**config.mk**
```make
export PLATFORM = ihp-sg13g2
export DESIGN_NAME = pkt_field_reader
export DESIGN_NICKNAME = d
export VERILOG_FILES = /design/src/rtl/pkt_field_reader.sv
export SDC_FILE = /design/constraint.sdc
export NUM_CORES = 1
export LEC_CHECK = 0
export BUFFER_PORTS_ARGS = -buffer_cell sg13g2_buf_2
export CORE_ASPECT_RATIO = 0.7
export CORE_MARGIN = 20
export CORE_UTILIZATION = 55
export CTS_CLUSTER_DIAMETER = 200
export DETAILED_ROUTE_END_ITERATION = 7
export GPL_TIMING_DRIVEN = 0
export PLACE_DENSITY = 0.88
export SLEW_MARGIN = 20
export SYNTH_ARGS = -nofsm -noshare
export SYNTH_HDL_FRONTEND = slang
export SYNTH_SLANG_ARGS = --single-unit
export TNS_END_PERCENT = 5
```
**constraint.sdc**
```tcl
create_clock -name clk -period 3 [get_ports clk]
set_input_delay 0.45 -clock clk [delete_from_list [all_inputs] [get_ports clk]]
set_output_delay 0.45 -clock clk [all_outputs]
set_load 0.03 [all_outputs]
```
**src/rtl/pkt_field_reader.sv**
```systemverilog
// pkt_field_reader: fetches a 1..MAX_BYTES byte big-endian header field
// from packet SRAM at any byte address through the width-based load port.
// Ports: clk, rst (async, active-low); request req_valid/req_ready/req_addr/
// req_len; response rsp_valid/rsp_ready/rsp_data (+ rsp_err);
// memory mem_ce/mem_we/mem_addr_o/mem_width_o/mem_data_o/mem_data_i.
// Optional macro PKT_FIELD_CHK_EN: reject len 0 or len > MAX_BYTES via rsp_err.

`ifndef ADDR_BUS
`define ADDR_BUS 31:0
`endif
`ifndef DATA_BUS
`define DATA_BUS 31:0
`endif

module pkt_field_reader #(
    parameter int MAX_BYTES = 8,
    parameter int LEN_W     = 4
) (
    input  logic                   clk,
    input  logic                   rst,
    input  logic                   req_valid,
    output logic                   req_ready,
    input  logic [`ADDR_BUS]       req_addr,
    input  logic [LEN_W-1:0]       req_len,
    output logic                   rsp_valid,
    input  logic                   rsp_ready,
    output logic [8*MAX_BYTES-1:0] rsp_data,
`ifdef PKT_FIELD_CHK_EN
    output logic                   rsp_err,
`endif
    output logic                   mem_ce,
    output logic                   mem_we,
    output logic [`ADDR_BUS]       mem_addr_o,
    output logic [3:0]             mem_width_o,
    output logic [`DATA_BUS]       mem_data_o,
    input  logic [`DATA_BUS]       mem_data_i
);

    typedef logic [`ADDR_BUS] addr_t;

    localparam int AW = $bits(addr_t);
    localparam int DW = 8 * MAX_BYTES;
    localparam logic [LEN_W:0] LP_MAX = (LEN_W + 1)'(MAX_BYTES);

    typedef enum logic [1:0] {
        S_IDLE,
        S_ISSUE,
        S_WAIT,
        S_DONE
    } state_t;

    state_t           r_state;
    state_t           w_state_nxt;
    addr_t            r_cur_addr;
    logic [LEN_W-1:0] r_rem;
    logic [DW-1:0]    r_acc;
`ifdef PKT_FIELD_CHK_EN
    logic             r_err;
`endif

    logic             w_hs;
    logic             w_len_zero;
    logic             w_len_big;
    logic             w_skip;
    logic [LEN_W-1:0] w_len_eff;
    logic             w_c4;
    logic             w_c2;
    logic [3:0]       w_width;
    logic [LEN_W-1:0] w_rem_nxt;
    addr_t            w_addr_nxt;
    logic [DW-1:0]    w_acc_nxt;

    assign w_hs       = req_valid && (r_state == S_IDLE);
    assign w_len_zero = (req_len == '0);
    assign w_len_big  = ({1'b0, req_len} > LP_MAX);
    assign w_len_eff  = w_len_big ? LP_MAX[LEN_W-1:0] : req_len;

`ifdef PKT_FIELD_CHK_EN
    assign w_skip = w_len_zero || w_len_big;
`else
    assign w_skip = w_len_zero;
`endif

    // Widest aligned load that fits the bytes still owed; the two
    // conditions are made exclusive so the decoder stays one-hot.
    assign w_c4 = (r_cur_addr[1:0] == 2'b00) && (r_rem >= LEN_W'(4));
    assign w_c2 = !w_c4 && !r_cur_addr[0] && (r_rem >= LEN_W'(2));

    always_comb begin
        w_width = 4'd1;
        unique case (1'b1)
            w_c4:    w_width = 4'd4;
            w_c2:    w_width = 4'd2;
            default: w_width = 4'd1;
        endcase
    end

    assign w_rem_nxt  = r_rem - LEN_W'(w_width);
    assign w_addr_nxt = r_cur_addr + AW'(w_width);

    // mem puts the lowest-address byte in the MSB of the returned width,
    // so shifting left and appending keeps the field big-endian.
    always_comb begin
        w_acc_nxt = r_acc;
        unique case (1'b1)
            (w_width == 4'd4): w_acc_nxt = (r_acc << 32) | DW'(mem_data_i[31:0]);
            (w_width == 4'd2): w_acc_nxt = (r_acc << 16) | DW'(mem_data_i[15:0]);
            default:           w_acc_nxt = (r_acc << 8)  | DW'(mem_data_i[7:0]);
        endcase
    end

    always_ff @(posedge clk or negedge rst) begin
        if (!rst) begin
            r_state <= S_IDLE;
        end else begin
            r_state <= w_state_nxt;
        end
    end

    always_comb begin
        w_state_nxt = r_state;
        req_ready   = 1'b0;
        rsp_valid   = 1'b0;
        mem_ce      = 1'b0;
        case (r_state)
            S_IDLE: begin
                req_ready = 1'b1;
                if (req_valid) begin
                    w_state_nxt = w_skip ? S_DONE : S_ISSUE;
                end
            end
            S_ISSUE: begin
                mem_ce      = 1'b1;
                w_state_nxt = S_WAIT;
            end
            S_WAIT: begin
                mem_ce      = 1'b1;
                w_state_nxt = (w_rem_nxt != '0) ? S_ISSUE : S_DONE;
            end
            S_DONE: begin
                rsp_valid = 1'b1;
                if (rsp_ready) begin
                    w_state_nxt = S_IDLE;
                end
            end
            default: w_state_nxt = S_IDLE;
        endcase
    end

    // Address/width only leave zero while a load is in flight; cur_addr
    // and remaining do not move until the WAIT edge, so both hold.
    assign mem_addr_o  = mem_ce ? r_cur_addr : '0;
    assign mem_width_o = mem_ce ? w_width : 4'd0;
    assign mem_we      = 1'b0;
    assign mem_data_o  = '0;
    assign rsp_data    = rsp_valid ? r_acc : '0;
`ifdef PKT_FIELD_CHK_EN
    assign rsp_err     = rsp_valid && r_err;
`endif

    always_ff @(posedge clk or negedge rst) begin
        if (!rst) begin
            r_cur_addr <= '0;
            r_rem      <= '0;
            r_acc      <= '0;
`ifdef PKT_FIELD_CHK_EN
            r_err      <= 1'b0;
`endif
        end else if (w_hs) begin
            r_cur_addr <= req_addr;
            r_rem      <= w_len_eff;
            r_acc      <= '0;
`ifdef PKT_FIELD_CHK_EN
            r_err      <= w_skip;
`endif
        end else if (r_state == S_WAIT) begin
            r_cur_addr <= w_addr_nxt;
            r_rem      <= w_rem_nxt;
            r_acc      <= w_acc_nxt;
        end
    end

endmodule
```
# Word level (Yosys, flattened, before mapping)
# Index checks and enable logic that the tools add are counted.
[totals] ff_bits=102 output_inout_bits=136 wordCells=52 in_bits=72
[op_classes] eq_ne=7 mux=20 reduce_logical=13 magnitude_cmp=3 n_addsub=2 bitwise=3
[op_table] op="two-way mux 64 bit" n=3
[op_table] op="one-hot mux 64 bit (2 select lines)" n=1
[op_table] op="two-way mux 32 bit" n=3
[op_table] op="bitwise OR 64 x 16 -> 64 bit" n=1
[op_table] op="bitwise OR 64 x 32 -> 64 bit" n=1
[op_table] op="bitwise OR 64 x 8 -> 64 bit" n=1
[op_table] op="adder 32 x 4 -> 32 bit" n=1
[op_table] op="two-way mux 4 bit" n=3
[op_table] op="two-way mux 2 bit" n=4
[op_table] op="one-hot mux 2 bit (4 select lines)" n=1
[op_table] op="one-hot mux 3 bit (2 select lines)" n=1
[op_table] op="equality test 2 bit (second input constant)" n=2
[op_table] op="equality test 4 x 3 -> 1 bit (second input constant)" n=1
[op_table] op="greater-or-equal comparator 4 x 2 -> 1 bit (second input constant)" n=1
[op_table] op="greater-or-equal comparator 4 x 3 -> 1 bit (second input constant)" n=1
[op_table] op="greater-than comparator 4 bit (second input constant)" n=1
[op_table] op="logical AND 1 bit" n=4
[op_table] op="zero test 2 bit" n=2
[op_table] op="zero test 4 bit" n=1
[op_table] op="inequality test 2 bit (second input constant)" n=2
[op_table] op="nonzero test 4 bit" n=1
[op_table] op="subtractor 4 bit" n=1
[op_table] op="equality test 3 x 2 -> 1 bit (second input constant)" n=1
[op_table] op="two-way mux 1 bit" n=3
[op_table] op="other kinds (6)" n=7

# Longest topological paths before layout
# Gate-level depths: netlist (run 1).
[depth] ltp_word=10 mapped_depth=9 depth_no_buf=5

# Least setup slack after synthesis (run 1)
# OpenSTA, ideal clock, no wires.
[synth_path] path_type="register -> output" from="register r_rem[3]" to="output mem_width_o[1]" path_buffers=3 t_arrival_ps=1048 path_slack_ps=1502 stages_incl_launch_ff=8 t_required_ps=2550 path_cell_list="dfrbpq_1 > or2_1 > buf_2 > nand2_1 > a21oi_1 > buf_1 > buf_2 > and2_1"
[synth_via] elab_chain_len=7 elab_cells_between_ends=8 classes_between="2 x order compare; 2 x mux; 4 x reduce/logical"
[synth_lines] item="start, declared" line_no="55" source="logic [LEN_W-1:0] r_rem;"
[synth_lines] item="start signal, assigned" line_no="171" source="r_rem <= w_len_eff;"
[synth_lines] item="start signal, assigned" line_no="178" source="r_rem <= w_rem_nxt;"
[synth_lines] item="greater-or-equal comparator 4 x 3 -> 1 bit" line_no="86" source="assign w_c4 = (r_cur_addr[1:0] == 2'b00) && (r_rem >= LEN_W'(4));"
[synth_lines] item="logical AND 1 bit" line_no="86"
[synth_lines] item="zero test 1 bit" line_no="87" source="assign w_c2 = !w_c4 && !r_cur_addr[0] && (r_rem >= LEN_W'(2));"
[synth_lines] item="logical AND 1 bit (2 in a row)" line_no="87"
[synth_lines] item="one-hot mux 3 bit (2 select lines) (*)" line_no="91" source="unique case (1'b1)"
[synth_lines] item="two-way mux 3 bit (*)" line_no="153" source="assign mem_width_o = mem_ce ? w_width : 4'd0;"
[synth_lines] item="end, declared" line_no="34" source="output logic [3:0] mem_width_o,"
# Every way passes the cells marked *; elsewhere a longest branch is shown, timed or not.

# Final worst setup path (run 1)
[layout_path] from="register r_rem[2]" to="output mem_width_o[1]"
# The elaborated chain is that of the path after synthesis.

==> results.rst, run 1 <==
.. list-table::
   :header-rows: 1

   * - Metric
     - Value
   * - Status
     - finished with violations
   * - Failing checks
     - max-fanout violations
   * - Worst clock skew
     - between 0.01 and 0.015 ns
   * - Power share of the combinational group
     - about 45%
   * - Part of the power in the clock network
     - 15.9%
   * - Setup Crit Path Kind
     - reg -> out
   * - Number of flip-flops and latches in the synthesized netlist
     - ~100
   * - Kind of cell adding the most delay to the critical path
     - buffers and inverters
   * - Routed vias/inst
     - between 6 and 7
   * - Synth Instances
     - between 800 and 900
   * - Final Non-Filler Cells
     - between 1000 and 1500
   * - Aggregate negative setup slack
     - 0 ns
   * - Worst path setup slack after routing
     - about 0.70 ns
   * - Slew Limit Headroom
     - between 80% and 90%
   * - Complex-gate fraction of the synthesized area
     - slightly below 20%
   * - Post-synthesis share of cell area spent on and, or, nand and nor gates
     - ~28%
   * - Multiplexer fraction of the synthesized cell area
     - approximately 1.7%
   * - Data arrival time of the worst path
     - between 1.5 and 2 ns
   * - I/O Buffers
     - approximately 170
   * - Endpoint class of the critical path
     - output port
   * - Signed area change from the synthesized netlist to the final layout
     - 27.02%
   * - Required @ worst endpoint
     - between 2 and 3 ns
   * - CTS Buffer Depth
     - 2
   * - Dpl ws
     - approximately 1.1 ns
   * - Transition time at the pin with the least slew margin
     - approximately 0.47 ns
   * - Number of instances resized during post-cts repair
     - 0
   * - Global routing usage summed across all routing layers
     - 13.86%
   * - Number of placed I/O pins
     - around 210
   * - DIE WIDTH
     - approximately 220 um
   * - Flop pwr share
     - between 30% and 40%
   * - Finish-stage setup viols
     - 0
   * - Floorplan die height
     - approximately 160 um
   * - Maximum fanout along the worst path
     - 8
   * - DR vias
     - 7396
   * - Initial DRT Pass Iterations
     - 5
   * - Average wire per cell in the routed design
     - about 32 um
   * - Weighted congestion at the end of routability-driven global placement
     - ~0.57
   * - Post-detailed-routing wire length
     - between 30000 and 40000 um
   * - Shortest period the worst path allows
     - between 2 and 2.5 ns
   * - Mean post-synth cell area
     - ~14 sq um
   * - Slowest cell on the critical path
     - sg13g2_dfrbpq_1
   * - Number of antenna violations at the first check in global routing
     - 0
   * - Initial core utilization
     - between 50% and 60%
   * - Internal power
     - 4643 uW
   * - Ordered cell list for the critical path
     - or2_1, buf_2, buf_1, nand2_1, a21oi_1, buf_1, buf_2, buf_1, and2_1, buf_2
   * - Combinational family with the most area after synthesis
     - simple AND/OR/NAND/NOR gates
   * - Cell Area, Synth
     - roughly 12000 sq um
   * - Share of synthesized area occupied by flip-flops and latches
     - 42.09%
   * - Net switching power of the design
     - between 3000 and 4000 uW
   * - Number of distinct standard cells referenced by the synthesized netlist
     - 31
   * - Fin. Hold Viols
     - 0
   * - Die footprint
     - between 30000 and 40000 sq um
   * - Unrepaired setup endpoints after global routing
     - false
   * - Fmax
     - ~430 MHz
   * - Area of the placeable core
     - 20530 sq um
   * - Cell count after placement
     - ~1100
   * - Max H-tree Level
     - 4
   * - Final antenna-violating net count
     - 0
   * - Clk Latency, worst-skew pair
     - 0.30 ns
   * - CP Buf/Inv Count
     - 6
   * - Pins over their fanout limit
     - 1
   * - Kind of path behind the tightest hold check
     - reg -> reg
   * - Peak per-stage delay on the critical path
     - approximately 0.24 ns
   * - Number of global-route vias before repair
     - approximately 7500
   * - TritonCTS clock tree
     - built
   * - Yosys warnings
     - 1
   * - Sum of overflow across all layers after global routing
     - 0
   * - Final-report max-slew violation count
     - 0
   * - Wire length of the first global-routing pass
     - around 55000 um
   * - Clk root buf
     - sg13g2_buf_8
   * - Maximum number of pins on one net before global-route repair
     - 17
   * - Nets
     - about 1200
   * - Critical Path Start Type
     - flop
   * - DRC viols
     - 0
   * - Hpwl dp
     - 30120 um
   * - PD cells
     - roughly 510 nW/um^2
   * - Share of the clock period used by the worst path
     - between 70% and 80%
   * - Share of the synthesized netlist area taken by xor and xnor gates
     - 0.1223%
   * - Sum of internal, switching and leakage power
     - just under 8000 uW
   * - Count of buffers added by post-CTS timing repair for setup
     - 0
   * - Antenna cells
     - 0
   * - CTS Hold Buffers Added
     - 0
   * - Net switching fraction of the power
     - around 40%
   * - Clock transition at the register clock pins on the worst setup and hold paths after CTS
     - around 0.030 ns
   * - Detailed router's first-iteration violation count
     - between 500 and 600
   * - Rows
     - 31
   * - Count of inserted tapcells
     - 0
   * - Maximum Capacitance Violations
     - 0
   * - Worst voltage drop across the vdd grid
     - roughly 8.4 mV
   * - Static power due to leakage
     - roughly 0.43 uW
   * - Fraction of final layout cells with drive strength greater than 1
     - between 15 and 20%
   * - Cts bufs inserted
     - 17
   * - Num Clock Sinks
     - between 100 and 150
[cells in the mapped netlist]
master	number	area share [%]
sg13g2_and2_1	140	11
sg13g2_dfrbpq_1	102	42
sg13g2_buf_1	99	6.1
sg13g2_o21ai_1	86	6.6
sg13g2_nand2_1	79	4.8
sg13g2_a221oi_1	57	7.0
sg13g2_nor2_1	49	3.0
sg13g2_inv_1	40	1.8
sg13g2_a22oi_1	35	3.2
sg13g2_nand3_1	21	1.6
sg13g2_a21oi_1	17	1.3
sg13g2_nor3_1	14	1.1
sg13g2_a21o_1	13	1.4
sg13g2_nor4_1	13	1.2
sg13g2_mux2_1	11	1.7
sg13g2_nand2b_1	9	0.69
sg13g2_nand4_1	8	0.73
sg13g2_buf_2	7	0.53
sg13g2_or4_1	7	0.86
sg13g2_or2_1	6	0.46
sg13g2_and4_1	5	0.61
sg13g2_nor2b_1	5	0.38
sg13g2_buf_4	4	0.49
sg13g2_nand3b_1	4	0.43
sg13g2_and3_1	3	0.32
sg13g2_or3_1	3	0.32
sg13g2_and4_2	1	0.14
sg13g2_buf_8	1	0.20
sg13g2_nor4_2	1	0.18
sg13g2_tielo	1	0.061
sg13g2_xor2_1	1	0.12
[per-layer routing]
| metal | global-route usage, % | wire length (um) | vias to the layer above |
|---|---|---|---|
| Metal1 | - | - | 3575 |
| Metal2 | 29.91 | 16240 | 3400 |
| Metal3 | 25.30 | 18240 | 404 |
| Metal4 | 0.6725 | 2191 | 17 |
| Metal5 | 0 | 160 | - |
[worst paths after layout]
path / start / to / slack, ns / cells past startpoint
setup / recovery: r_rem[2] / mem_width_o[1] / 0.70 / 10
hold / removal: r_acc[58] / r_acc[58] / 0.28 / 2
setup reg to reg: r_state[0] / r_acc[63] / 1.18 / 9
hold reg to reg: r_acc[58] / r_acc[58] / 0.28 / 2
max in group asynchronous: rst / r_acc[49] / 1.68 / 5
min in group asynchronous: rst / r_cur_addr[28] / 0.72 / 3
[per-stage QoR]
stage,hold slack [ns],utilization [%],instance area [sq um]
finish,0.2812,73.46,15080
global route,0.3065,73.46,15080
CTS,0.2858,73.46,15080
detailed placement,0.2777,69.54,14280
global placement,0.2721,66.65,13680
floorplan,0.2616,-,12110
[state kept, by name, summed over array words and instances (netlist names)]
signal      cells
r_rem           4
r_state         2
r_acc          64
r_cur_addr     32
[cell usage in the layout, fill, tap and decap left out]
| cell | n |
|---|---|
| sg13g2_a21o_1 | 13 |
| sg13g2_a21oi_1 | 17 |
| sg13g2_a221oi_1 | 57 |
| sg13g2_a22oi_1 | 35 |
| sg13g2_and2_1 | 140 |
| sg13g2_and3_1 | 3 |
| sg13g2_and4_1 | 5 |
| sg13g2_and4_2 | 1 |
| sg13g2_buf_1 | 181 |
| sg13g2_buf_16 | 16 |
| sg13g2_buf_2 | 180 |
| sg13g2_buf_4 | 4 |
| sg13g2_buf_8 | 2 |
| sg13g2_dfrbpq_1 | 102 |
| sg13g2_inv_1 | 50 |
| sg13g2_mux2_1 | 11 |
| sg13g2_nand2_1 | 79 |
| sg13g2_nand2b_1 | 9 |
| sg13g2_nand3_1 | 21 |
| sg13g2_nand3b_1 | 4 |
| sg13g2_nand4_1 | 8 |
| sg13g2_nor2_1 | 49 |
| sg13g2_nor2b_1 | 5 |
| sg13g2_nor3_1 | 14 |
| sg13g2_nor4_1 | 13 |
| sg13g2_nor4_2 | 1 |
| sg13g2_o21ai_1 | 86 |
| sg13g2_or2_1 | 6 |
| sg13g2_or3_1 | 3 |
| sg13g2_or4_1 | 7 |
| sg13g2_tielo | 34 |
| sg13g2_xor2_1 | 1 |
[logic make-up after synthesis]
logic type / after synthesis
AO/OA/AOI/OAI: 208
XOR/XNOR: 1
buffers and inverters: 151
flip-flops: 102
multiplexers: 11
other: 1
AND/OR/NAND/NOR: 368
[final cells by class]
type,count,area [sq um]
Fill cell,969,5449
Clock buffer,17,749.3
Sequential cell,102,4997
Buffer,111,863.7
Multi-Input combinational cell,588,5788
Inverter,40,217.7
Timing Repair Buffer,255,2165
Tie cell,34,246.8
Clock inverter,10,54.43
[worst min-delay path, stage by stage, from the launching register on]
cell and delay [ns]:
sg13g2_dfrbpq_1 0.18, sg13g2_nand2_1 0.04, sg13g2_o21ai_1 0.04
[power groups by stage]
stage | combinational [uW] | clock [uW] | sequential (uW)
3_3_place_gp | 3050 | 0 | 3010
5_1_grt | 3720 | 1270 | 3080
4_1_cts | 3380 | 1230 | 3020
6_report | 3460 | 1230 | 3030
2_1_floorplan | 2170 | 0 | 2860
3_5_place_dp | 3350 | 0 | 3030
No activity file was read; power rests on OpenSTA's default activity.
==> run 2: changes to the inputs <==
--- a/config.mk
+++ b/config.mk
@@ -5,14 +5,15 @@
 export SDC_FILE = /design/constraint.sdc
 export NUM_CORES = 1
 export LEC_CHECK = 0
+export ABC_AREA = 1
 export BUFFER_PORTS_ARGS = -buffer_cell sg13g2_buf_2
 export CORE_ASPECT_RATIO = 0.7
 export CORE_MARGIN = 20
-export CORE_UTILIZATION = 55
+export CORE_UTILIZATION = 48
 export CTS_CLUSTER_DIAMETER = 200
 export DETAILED_ROUTE_END_ITERATION = 7
 export GPL_TIMING_DRIVEN = 0
-export PLACE_DENSITY = 0.88
+export PLACE_DENSITY = 0.82
 export SLEW_MARGIN = 20
 export SYNTH_ARGS = -nofsm -noshare
 export SYNTH_HDL_FRONTEND = slang
==> constraint.sdc (replaced) <==
create_clock -name clk -period 2.05 [get_ports clk]
set_input_delay 0.3075 -clock clk [delete_from_list [all_inputs] [get_ports clk]]
set_output_delay 0.3075 -clock clk [all_outputs]
set_load 0.03 [all_outputs]
==> run 2 against run 1 <==
The run ends with max-fanout violations, negative setup slack unresolved. Die area grew 5.3%. Sequential share of layout area up 1.0 points. Critical path depth rose by 10. Clock skew shrank 0.0047 ns. First-iteration DRC count increased by 15%. Hold slack got worse by 0.10 ns. Largest power group unchanged.
==> results.rst, run 2 <==
.. list-table::
   :header-rows: 1

   * - Metric
     - Value
   * - CTS Buffer Depth
     - 2
   * - Worst-case register-to-register setup slack
     - -0.16 ns
   * - Unrepaired setup endpoints after global routing
     - true
   * - Fmax
     - roughly 450 MHz
   * - Data arrival time of the worst path
     - approximately 2.4 ns
   * - Synth Instances
     - ~850
   * - Design Area, Final
     - 14660 sq um
   * - Maximum Capacitance Violations
     - 0
   * - Die footprint
     - about 37000 sq um
   * - Commonest non-fill, non-tap cell in the layout
     - sg13g2_buf_2
   * - Count of inserted tapcells
     - 0
   * - Primary FF master, synth
     - sg13g2_dfrbpq_1
   * - Slew Limit Headroom
     - slightly below 90%
   * - Largest register by flop count
     - r_acc
   * - Sum of internal, switching and leakage power
     - approximately 11000 uW
   * - Commonest cells after routing, fill and taps aside
     - 190 x sg13g2_buf_2, 188 x sg13g2_buf_1, 146 x sg13g2_o21ai_1
   * - Maximum number of pins on one net before global-route repair
     - 17
   * - Worst Setup EP
     - r_cur_addr[31]
   * - Crit. Startpoint
     - r_rem[2]
   * - Top Registers
     - r_acc x64, r_cur_addr x32, r_rem x4
   * - Rows
     - 32
   * - Final Non-Filler Cells
     - roughly 1200
   * - Weighted congestion at the end of routability-driven global placement
     - 0.5700
   * - Fraction of synthesized cell area taken by the top area cell type
     - a little under half
   * - Fraction of final layout cells with drive strength greater than 1
     - 19.92%
   * - Cell Area, Synth
     - 11070 sq um
   * - Number of placed I/O pins
     - about 210
   * - DIE WIDTH
     - approximately 220 um
   * - Synth top area cells
     - sg13g2_dfrbpq_1 45%, sg13g2_o21ai_1 12%, sg13g2_nand2_1 8.4%
   * - Peak per-stage delay on the critical path
     - around 0.20 ns
   * - I/O Buffers
     - 173
   * - DR vias
     - ~7200
   * - Average wire per cell in the routed design
     - between 30 and 40 um
   * - Finish-stage setup viols
     - 17
   * - Fin. Hold Viols
     - 0
   * - Kind of path behind the tightest hold check
     - in -> reg
   * - Top cell type by total area after synthesis
     - sg13g2_dfrbpq_1
   * - Hpwl dp
     - ~30000 um
   * - Routed vias/inst
     - between 5 and 6
   * - Status
     - finished with violations
   * - RR Endpoint
     - r_cur_addr[31]
   * - CP Buf/Inv Count
     - 4
   * - Transition time at the pin with the least slew margin
     - 0.2899 ns
   * - Kind of cell adding the most delay to the critical path
     - simple AND/OR/NAND/NOR gates
   * - Detailed router's first-iteration violation count
     - between 600 and 700
   * - Dpl ws
     - -0.6886 ns
   * - Shortest period the worst path allows
     - 2.215 ns
   * - Antenna cells
     - 0
   * - PD cells
     - approximately 760 nW/um^2
   * - Share of synthesized area occupied by flip-flops and latches
     - 45.14%
   * - Worst hold path startpoint
     - mem_data_i[2]
   * - TritonCTS clock tree
     - built
   * - Number of fill cells
     - ~1100
   * - Required @ worst endpoint
     - about 2.2 ns
   * - Depth of the critical timing path with buffers and inverters included
     - 20
   * - Pins over their fanout limit
     - 1
   * - Area taken by multi-input logic gates
     - between 4000 and 5000 sq um
   * - Cell count after placement
     - ~1100
   * - Final-report max-slew violation count
     - 0
   * - Max H-tree Level
     - 4
   * - Layer carrying the most global-route usage
     - Metal2
   * - Metal4 Usage GRT
     - less than 1%
   * - Worst voltage drop across the vdd grid
     - 11.05 mV
   * - Placed cell areas
     - around 13000 sq um
   * - Wire length of the first global-routing pass
     - between 50000 and 60000 um
   * - Reg2Reg Depth
     - 20
   * - Initial DRT Pass Iterations
     - 5
   * - Ordered cell list for the critical path
     - nor2_2, nand3_1, nand2_2, o21ai_1, nand4_1, buf_2, nor3_2, nand4_1, buf_4, nor3_2, nand4_1, buf_2, nor3_2, nand3_1, buf_4, nor3_2, nand2_2, nand2_2, nand3_1, nand2_1
   * - Register cell area after layout
     - roughly 5000 sq um
   * - Yosys warnings
     - 1
   * - Cts bufs inserted
     - 17
   * - Initial core utilization
     - 50.58%
   * - Commonest cells in the synthesized netlist
     - 146 x sg13g2_o21ai_1, 128 x sg13g2_nand2_1, 110 x sg13g2_inv_1
   * - Worst path setup slack after routing
     - -0.1648 ns
   * - Setup Crit Path Kind
     - reg -> reg
   * - Clock transition at the register clock pins on the worst setup and hold paths after CTS
     - 0.03 ns
   * - Reg-to-reg critical path startpoint
     - r_rem[2]
   * - Area of the placeable core
     - approximately 22000 sq um
   * - Flip-flop count of the largest register after layout
     - 64
   * - Signed area change from the synthesized netlist to the final layout
     - 32.42%
   * - Floorplan die height
     - between 150 and 200 um
   * - Number of distinct standard cells referenced by the synthesized netlist
     - 28
   * - Final antenna-violating net count
     - 0
   * - Post-detailed-routing wire length
     - roughly 37000 um
   * - Global routing usage summed across all routing layers
     - 13.15%
   * - Nets
     - between 1000 and 1500
   * - Endpoint class of the critical path
     - flop
   * - GR Util Metal3
     - about a quarter
   * - Clk root buf
     - sg13g2_buf_8
   * - Worst clock skew
     - 0.006590 ns
   * - Slowest cell on the critical path
     - sg13g2_dfrbpq_2
   * - Clk Latency, worst-skew pair
     - 0.30 ns
   * - Library cell with the highest instance count after synthesis
     - sg13g2_o21ai_1
   * - Maximum fanout along the worst path
     - 4
   * - Mean post-synth cell area
     - between 10 and 15 sq um
   * - Number of global-route vias before repair
     - between 7000 and 8000
   * - DRC viols
     - 0
   * - Failing checks
     - max-fanout violations, negative setup slack
   * - Num Clock Sinks
     - slightly above 100
   * - Number of antenna violations at the first check in global routing
     - 0
   * - Share of the clock period used by the worst path
     - 108.0%
   * - Number of flip-flops and latches in the synthesized netlist
     - between 100 and 150
   * - Static power due to leakage
     - 0.5326 uW
   * - Critical Path Start Type
     - flop
   * - Top cell by count, worst path
     - sg13g2_nor3_2
   * - Sum of overflow across all layers after global routing
     - 0
   * - Metal2 Usage GRT
     - roughly 29%
## run 2: cell type report
cell class / instances / share of cell area, %
flip-flops and latches: 102 / 34.13
clock buffers: 17 / 5.111
clock inverters: 10 / 0.3713
plain buffers: 88 / 4.443
inverters: 113 / 4.356
repair buffers: 295 / 17.18
multi-input cells: 546 / 32.72
tie cells: 34 / 1.683
## run 2: timing repair
item	4_1_cts	5_1_grt
endpoints found under the setup margin	16	50
setup buffers	64	5
pin swaps	9	12
endpoints found under the hold margin	0	0
resized for setup	16	21
hold buffers	0	0
## run 2: cells by family (layout without fill, tap and decap cells)
family	Yosys count	count (layout)	synth area share [%]
compound gates	236	236	20.56
flops	102	102	45.14
buf+inv	202	523	11.74
xor+xnor	10	10	1.311
other cells	1	34	0.06557
simple gates	300	300	21.18
## run 2: power by group
group	switching [uW]	internal, uW
clock network	626	1180
registers	400	3940
logic	3420	1570
total	4450	6690
## run 2: through the flow
| step | utilization (%) | hold WS [ns] | setup TNS [ns] |
|---|---|---|---|
| after floorplan | - | 0.2797 | -0.8206 |
| after global placement | 58.84 | 0.2930 | -4.868 |
| after detailed placement | 61.10 | 0.2952 | -6.135 |
| after CTS | 67.13 | 0.1594 | -2.388 |
| after global routing | 66.98 | 0.1512 | -4.156 |
| final | 66.98 | 0.1793 | -1.485 |
## run 2: how the worst min path moves through the flow
stage / endpoint / slack (ns) / cells past startpoint
floorplan: r_acc[56] / 0.28 / 2
global placement: r_acc[59] / 0.29 / 2
detailed placement: r_acc[58] / 0.30 / 2
CTS: r_acc[2] / 0.16 / 3
global route: r_acc[2] / 0.15 / 3
finish: r_acc[2] / 0.18 / 3
## run 2: metal layers
layer,part of all wire (%),vias to the layer above,wire (um)
Metal1,-,3510,-
Metal2,42,3264,15600
Metal3,49,419,18110
Metal4,8.0,20,2945
Metal5,0.63,-,232
## run 2: worst register-to-register path, stage by stage (launching register included)
cell and delay, ns:
sg13g2_dfrbpq_2 0.20, sg13g2_nor2_2 0.06, sg13g2_nand3_1 0.08, sg13g2_nand2_2 0.09, sg13g2_o21ai_1 0.15, sg13g2_nand4_1 0.11, sg13g2_buf_2 0.12, sg13g2_nor3_2 0.08
sg13g2_nand4_1 0.11, sg13g2_buf_4 0.11, sg13g2_nor3_2 0.09, sg13g2_nand4_1 0.10, sg13g2_buf_2 0.11, sg13g2_nor3_2 0.12, sg13g2_nand3_1 0.13, sg13g2_buf_4 0.12
sg13g2_nor3_2 0.10, sg13g2_nand2_2 0.07, sg13g2_nand2_2 0.03, sg13g2_nand3_1 0.07, sg13g2_nand2_1 0.04
==> run 3: changes to the inputs <==
--- a/config.mk
+++ b/config.mk
@@ -13,7 +13,7 @@
 export CTS_CLUSTER_DIAMETER = 200
 export DETAILED_ROUTE_END_ITERATION = 7
 export GPL_TIMING_DRIVEN = 0
-export PLACE_DENSITY = 0.82
+export PLACE_DENSITY_LB_ADDON = 0.12
 export SLEW_MARGIN = 20
 export SYNTH_ARGS = -nofsm -noshare
 export SYNTH_HDL_FRONTEND = slang
==> run 3 against run 2 <==
The run still ends with max-fanout violations, negative setup slack unresolved. Flip-flop and latch count did not move. Cell area shrank 0.79%. Largest power group unchanged. Clock skew is 0.0021 ns lower. Power is 1.9% lower. Via count is 4.7% lower. Core utilization fell by 0.53 points. Non-clock buffer count fell by 17. Cell count decreased by 1.4%. Critical path type unchanged. Largest cell class unchanged. Combinational power down 4%. Global-route usage fell by 0.48 points.
==> results.rst, run 3 (synthesized netlist as in run 2, its figures left out) <==
.. list-table::
   :header-rows: 1

   * - Metric
     - Value
   * - Status
     - finished with violations
   * - Failing checks
     - max-fanout violations, negative setup slack
   * - Top cell by count, worst path
     - sg13g2_nor3_2
   * - Initial core utilization
     - between 50% and 60%
   * - Finish-stage setup viols
     - 10
   * - Maximum fanout along the worst path
     - 4
   * - Worst voltage drop across the vdd grid
     - 12.47 mV
   * - Reg-to-reg critical path startpoint
     - r_cur_addr[0]
   * - Rows
     - 32
   * - Fraction of final layout cells with drive strength greater than 1
     - roughly a fifth
   * - Shortest period the worst path allows
     - 2.285 ns
   * - Unrepaired setup endpoints after global routing
     - true
   * - Final-report max-slew violation count
     - 0
   * - PD cells
     - ~750 nW/um^2
   * - Top Registers
     - r_acc x64, r_cur_addr x32, r_rem x4
   * - Ordered cell list for the critical path
     - inv_4, nand2_2, nor2_2, buf_8, nor2_2, o21ai_1, nand4_1, nor3_2, nand4_1, buf_4, nor3_2, nand4_1, buf_2, nor3_2, nand3_1, buf_4, nor3_2, nand2_2, nand2_2, nand3_1, nand2_1
   * - Number of placed I/O pins
     - approximately 210
   * - Global routing usage summed across all routing layers
     - approximately 13%
   * - Average wire per cell in the routed design
     - about 30 um
   * - DRC viols
     - 0
   * - Pins over their fanout limit
     - 1
   * - Crit. Startpoint
     - r_cur_addr[0]
   * - Aggregate negative setup slack
     - -1.566 ns
   * - Antenna cells
     - 0
   * - Worst clock skew
     - 0.004530 ns
   * - Transition time at the pin with the least slew margin
     - about 0.32 ns
   * - Initial DRT Pass Iterations
     - 5
   * - Weighted congestion at the end of routability-driven global placement
     - between 0.5 and 0.6
   * - Maximum number of pins on one net before global-route repair
     - 17
   * - Reg2Reg Depth
     - 21
   * - Area of the placeable core
     - 21890 sq um
   * - Data arrival time of the worst path
     - ~2.5 ns
   * - Worst hold path startpoint
     - mem_data_i[6]
   * - Net switching power of the design
     - ~4300 uW
   * - Maximum Capacitance Violations
     - 0
   * - Clk root buf
     - sg13g2_buf_8
   * - Number of fill cells
     - ~1200
   * - DR vias
     - slightly below 7000
   * - Worst Setup EP
     - r_cur_addr[31]
   * - Part of the power in the clock network
     - between 10% and 20%
   * - Wire length of the first global-routing pass
     - roughly 52000 um
   * - Setup Crit Path Kind
     - reg -> reg
   * - Share of the clock period used by the worst path
     - 111.4%
   * - Count of inserted tapcells
     - 0
   * - Net switching fraction of the power
     - 39.68%
   * - Nets
     - 1252
   * - Clk Latency, worst-skew pair
     - 0.30 ns
   * - TritonCTS clock tree
     - built
   * - Hpwl dp
     - just under 30000 um
   * - Power share of the combinational group
     - between 40% and 50%
   * - Kind of path behind the tightest hold check
     - in -> reg
   * - Post-layout util
     - approximately 66%
   * - Worst path setup slack after routing
     - -0.2347 ns
   * - Fin. Hold Viols
     - 0
   * - Slew Limit Headroom
     - just under 90%
   * - Endpoint class of the critical path
     - flop
   * - Worst-case register-to-register setup slack
     - -0.23 ns
   * - Final antenna-violating net count
     - 0
   * - Critical Path Start Type
     - flop
   * - Detailed router's first-iteration violation count
     - approximately 500
   * - Num Clock Sinks
     - between 100 and 150
   * - Max H-tree Level
     - 4
   * - CTS Buffer Depth
     - 2
   * - Slowest cell on the critical path
     - sg13g2_dfrbpq_2
   * - Post-detailed-routing wire length
     - 35840 um
   * - Fmax
     - between 400 and 500 MHz
   * - Floorplan die height
     - around 170 um
   * - Sum of overflow across all layers after global routing
     - 0
   * - Number of antenna violations at the first check in global routing
     - 0
   * - I/O Buffers
     - ~170
   * - Flop pwr share
     - 39.6%
   * - Commonest non-fill, non-tap cell in the layout
     - sg13g2_buf_2
   * - Internal power
     - approximately 6600 uW
   * - Largest register by flop count
     - r_acc
   * - RR Endpoint
     - r_cur_addr[31]
   * - Number of global-route vias before repair
     - approximately 7100
   * - Die footprint
     - between 30000 and 40000 sq um
   * - Flip-flop count of the largest register after layout
     - 64
   * - Cts bufs inserted
     - 17
   * - Routed vias/inst
     - 5.785
   * - Required @ worst endpoint
     - 2.23 ns
   * - Clock transition at the register clock pins on the worst setup and hold paths after CTS
     - approximately 0.030 ns
   * - Commonest cells after routing, fill and taps aside
     - 184 x sg13g2_buf_2, 176 x sg13g2_buf_1, 146 x sg13g2_o21ai_1
   * - Signed area change from the synthesized netlist to the final layout
     - 31.37%
   * - Peak per-stage delay on the critical path
     - 0.19 ns
   * - Static power due to leakage
     - around 0.54 uW
   * - DIE WIDTH
     - ~220 um
run 3: layout make-up:
| type | instances | area [sq um] | area share, % |
|---|---|---|---|
| flip-flops and latches | 102 | 5000 | 34.38 |
| multi-input cells | 546 | 4805 | 33.03 |
| repair buffers | 277 | 2375 | 16.33 |
| clock buffers | 17 | 749.3 | 5.152 |
| plain buffers | 89 | 676.8 | 4.653 |
| inverters | 113 | 636.9 | 4.379 |
| tie cells | 34 | 246.8 | 1.697 |
| clock inverters | 10 | 54.43 | 0.3743 |
run 3: how the worst min path moves through the flow:
| stage | end | slack (ns) | cells after the start |
|---|---|---|---|
| floorplan | r_acc[56] | 0.28 | 2 |
| global placement | r_acc[60] | 0.29 | 2 |
| detailed placement | r_acc[59] | 0.30 | 2 |
| CTS | r_acc[6] | 0.15 | 3 |
| global route | r_acc[6] | 0.15 | 3 |
| finish | r_acc[6] | 0.17 | 3 |
run 3: worst max-delay path, delay by kind of cell, from the launching register on:
family,cells,cell delay [ns]
buf+inv,5,0.45
compound gates,1,0.13
flops,1,0.19
simple gates,15,1.39
run 3: stage by stage:
step | power, uW | cell area (sq um) | hold slack [ns] | instances | worst slack (ns)
after floorplan | 7050 | 11310 | 0.2797 | 884 | -0.1947
after global placement | 8433 | 12880 | 0.2944 | 1057 | -0.6481
after detailed placement | 8824 | 13370 | 0.2990 | 1124 | -0.7032
after CTS | 10680 | 14510 | 0.1541 | 1194 | -0.2420
after global routing | 11420 | 14540 | 0.1464 | 1188 | -0.4029
final | 10920 | 14540 | 0.1729 | 1188 | -0.2347
run 3: what timing repair did:
| action | in CTS | in global routing |
|---|---|---|
| setup endpoints to repair | 17 | 47 |
| resized for setup | 7 | 28 |
| hold buffers | 0 | 0 |
| gates cloned | 0 | 0 |
| setup buffers | 44 | 10 |
| pin swaps | 9 | 16 |
run 3: routing by layer:
layer   vias up  global-route usage, %  routed length [um]  share of wire, %
Metal1     3471                      -                   -                 -
Metal2     3140                  25.48               15420                43
Metal3      239                  24.67               18740                52
Metal4       22                0.08253                1348               3.8
Metal5        -                 0.3309                 334              0.93
run 3: power groups by stage:
stage                     registers (uW)  clock network [uW]  logic (uW)
after floorplan                     4210                   0        2840
after global placement              4320                   0        4110
after detailed placement            4330                   0        4500
after CTS                           4310                1800        4570
after global routing                4380                1870        5160
final                               4320                1800        4800
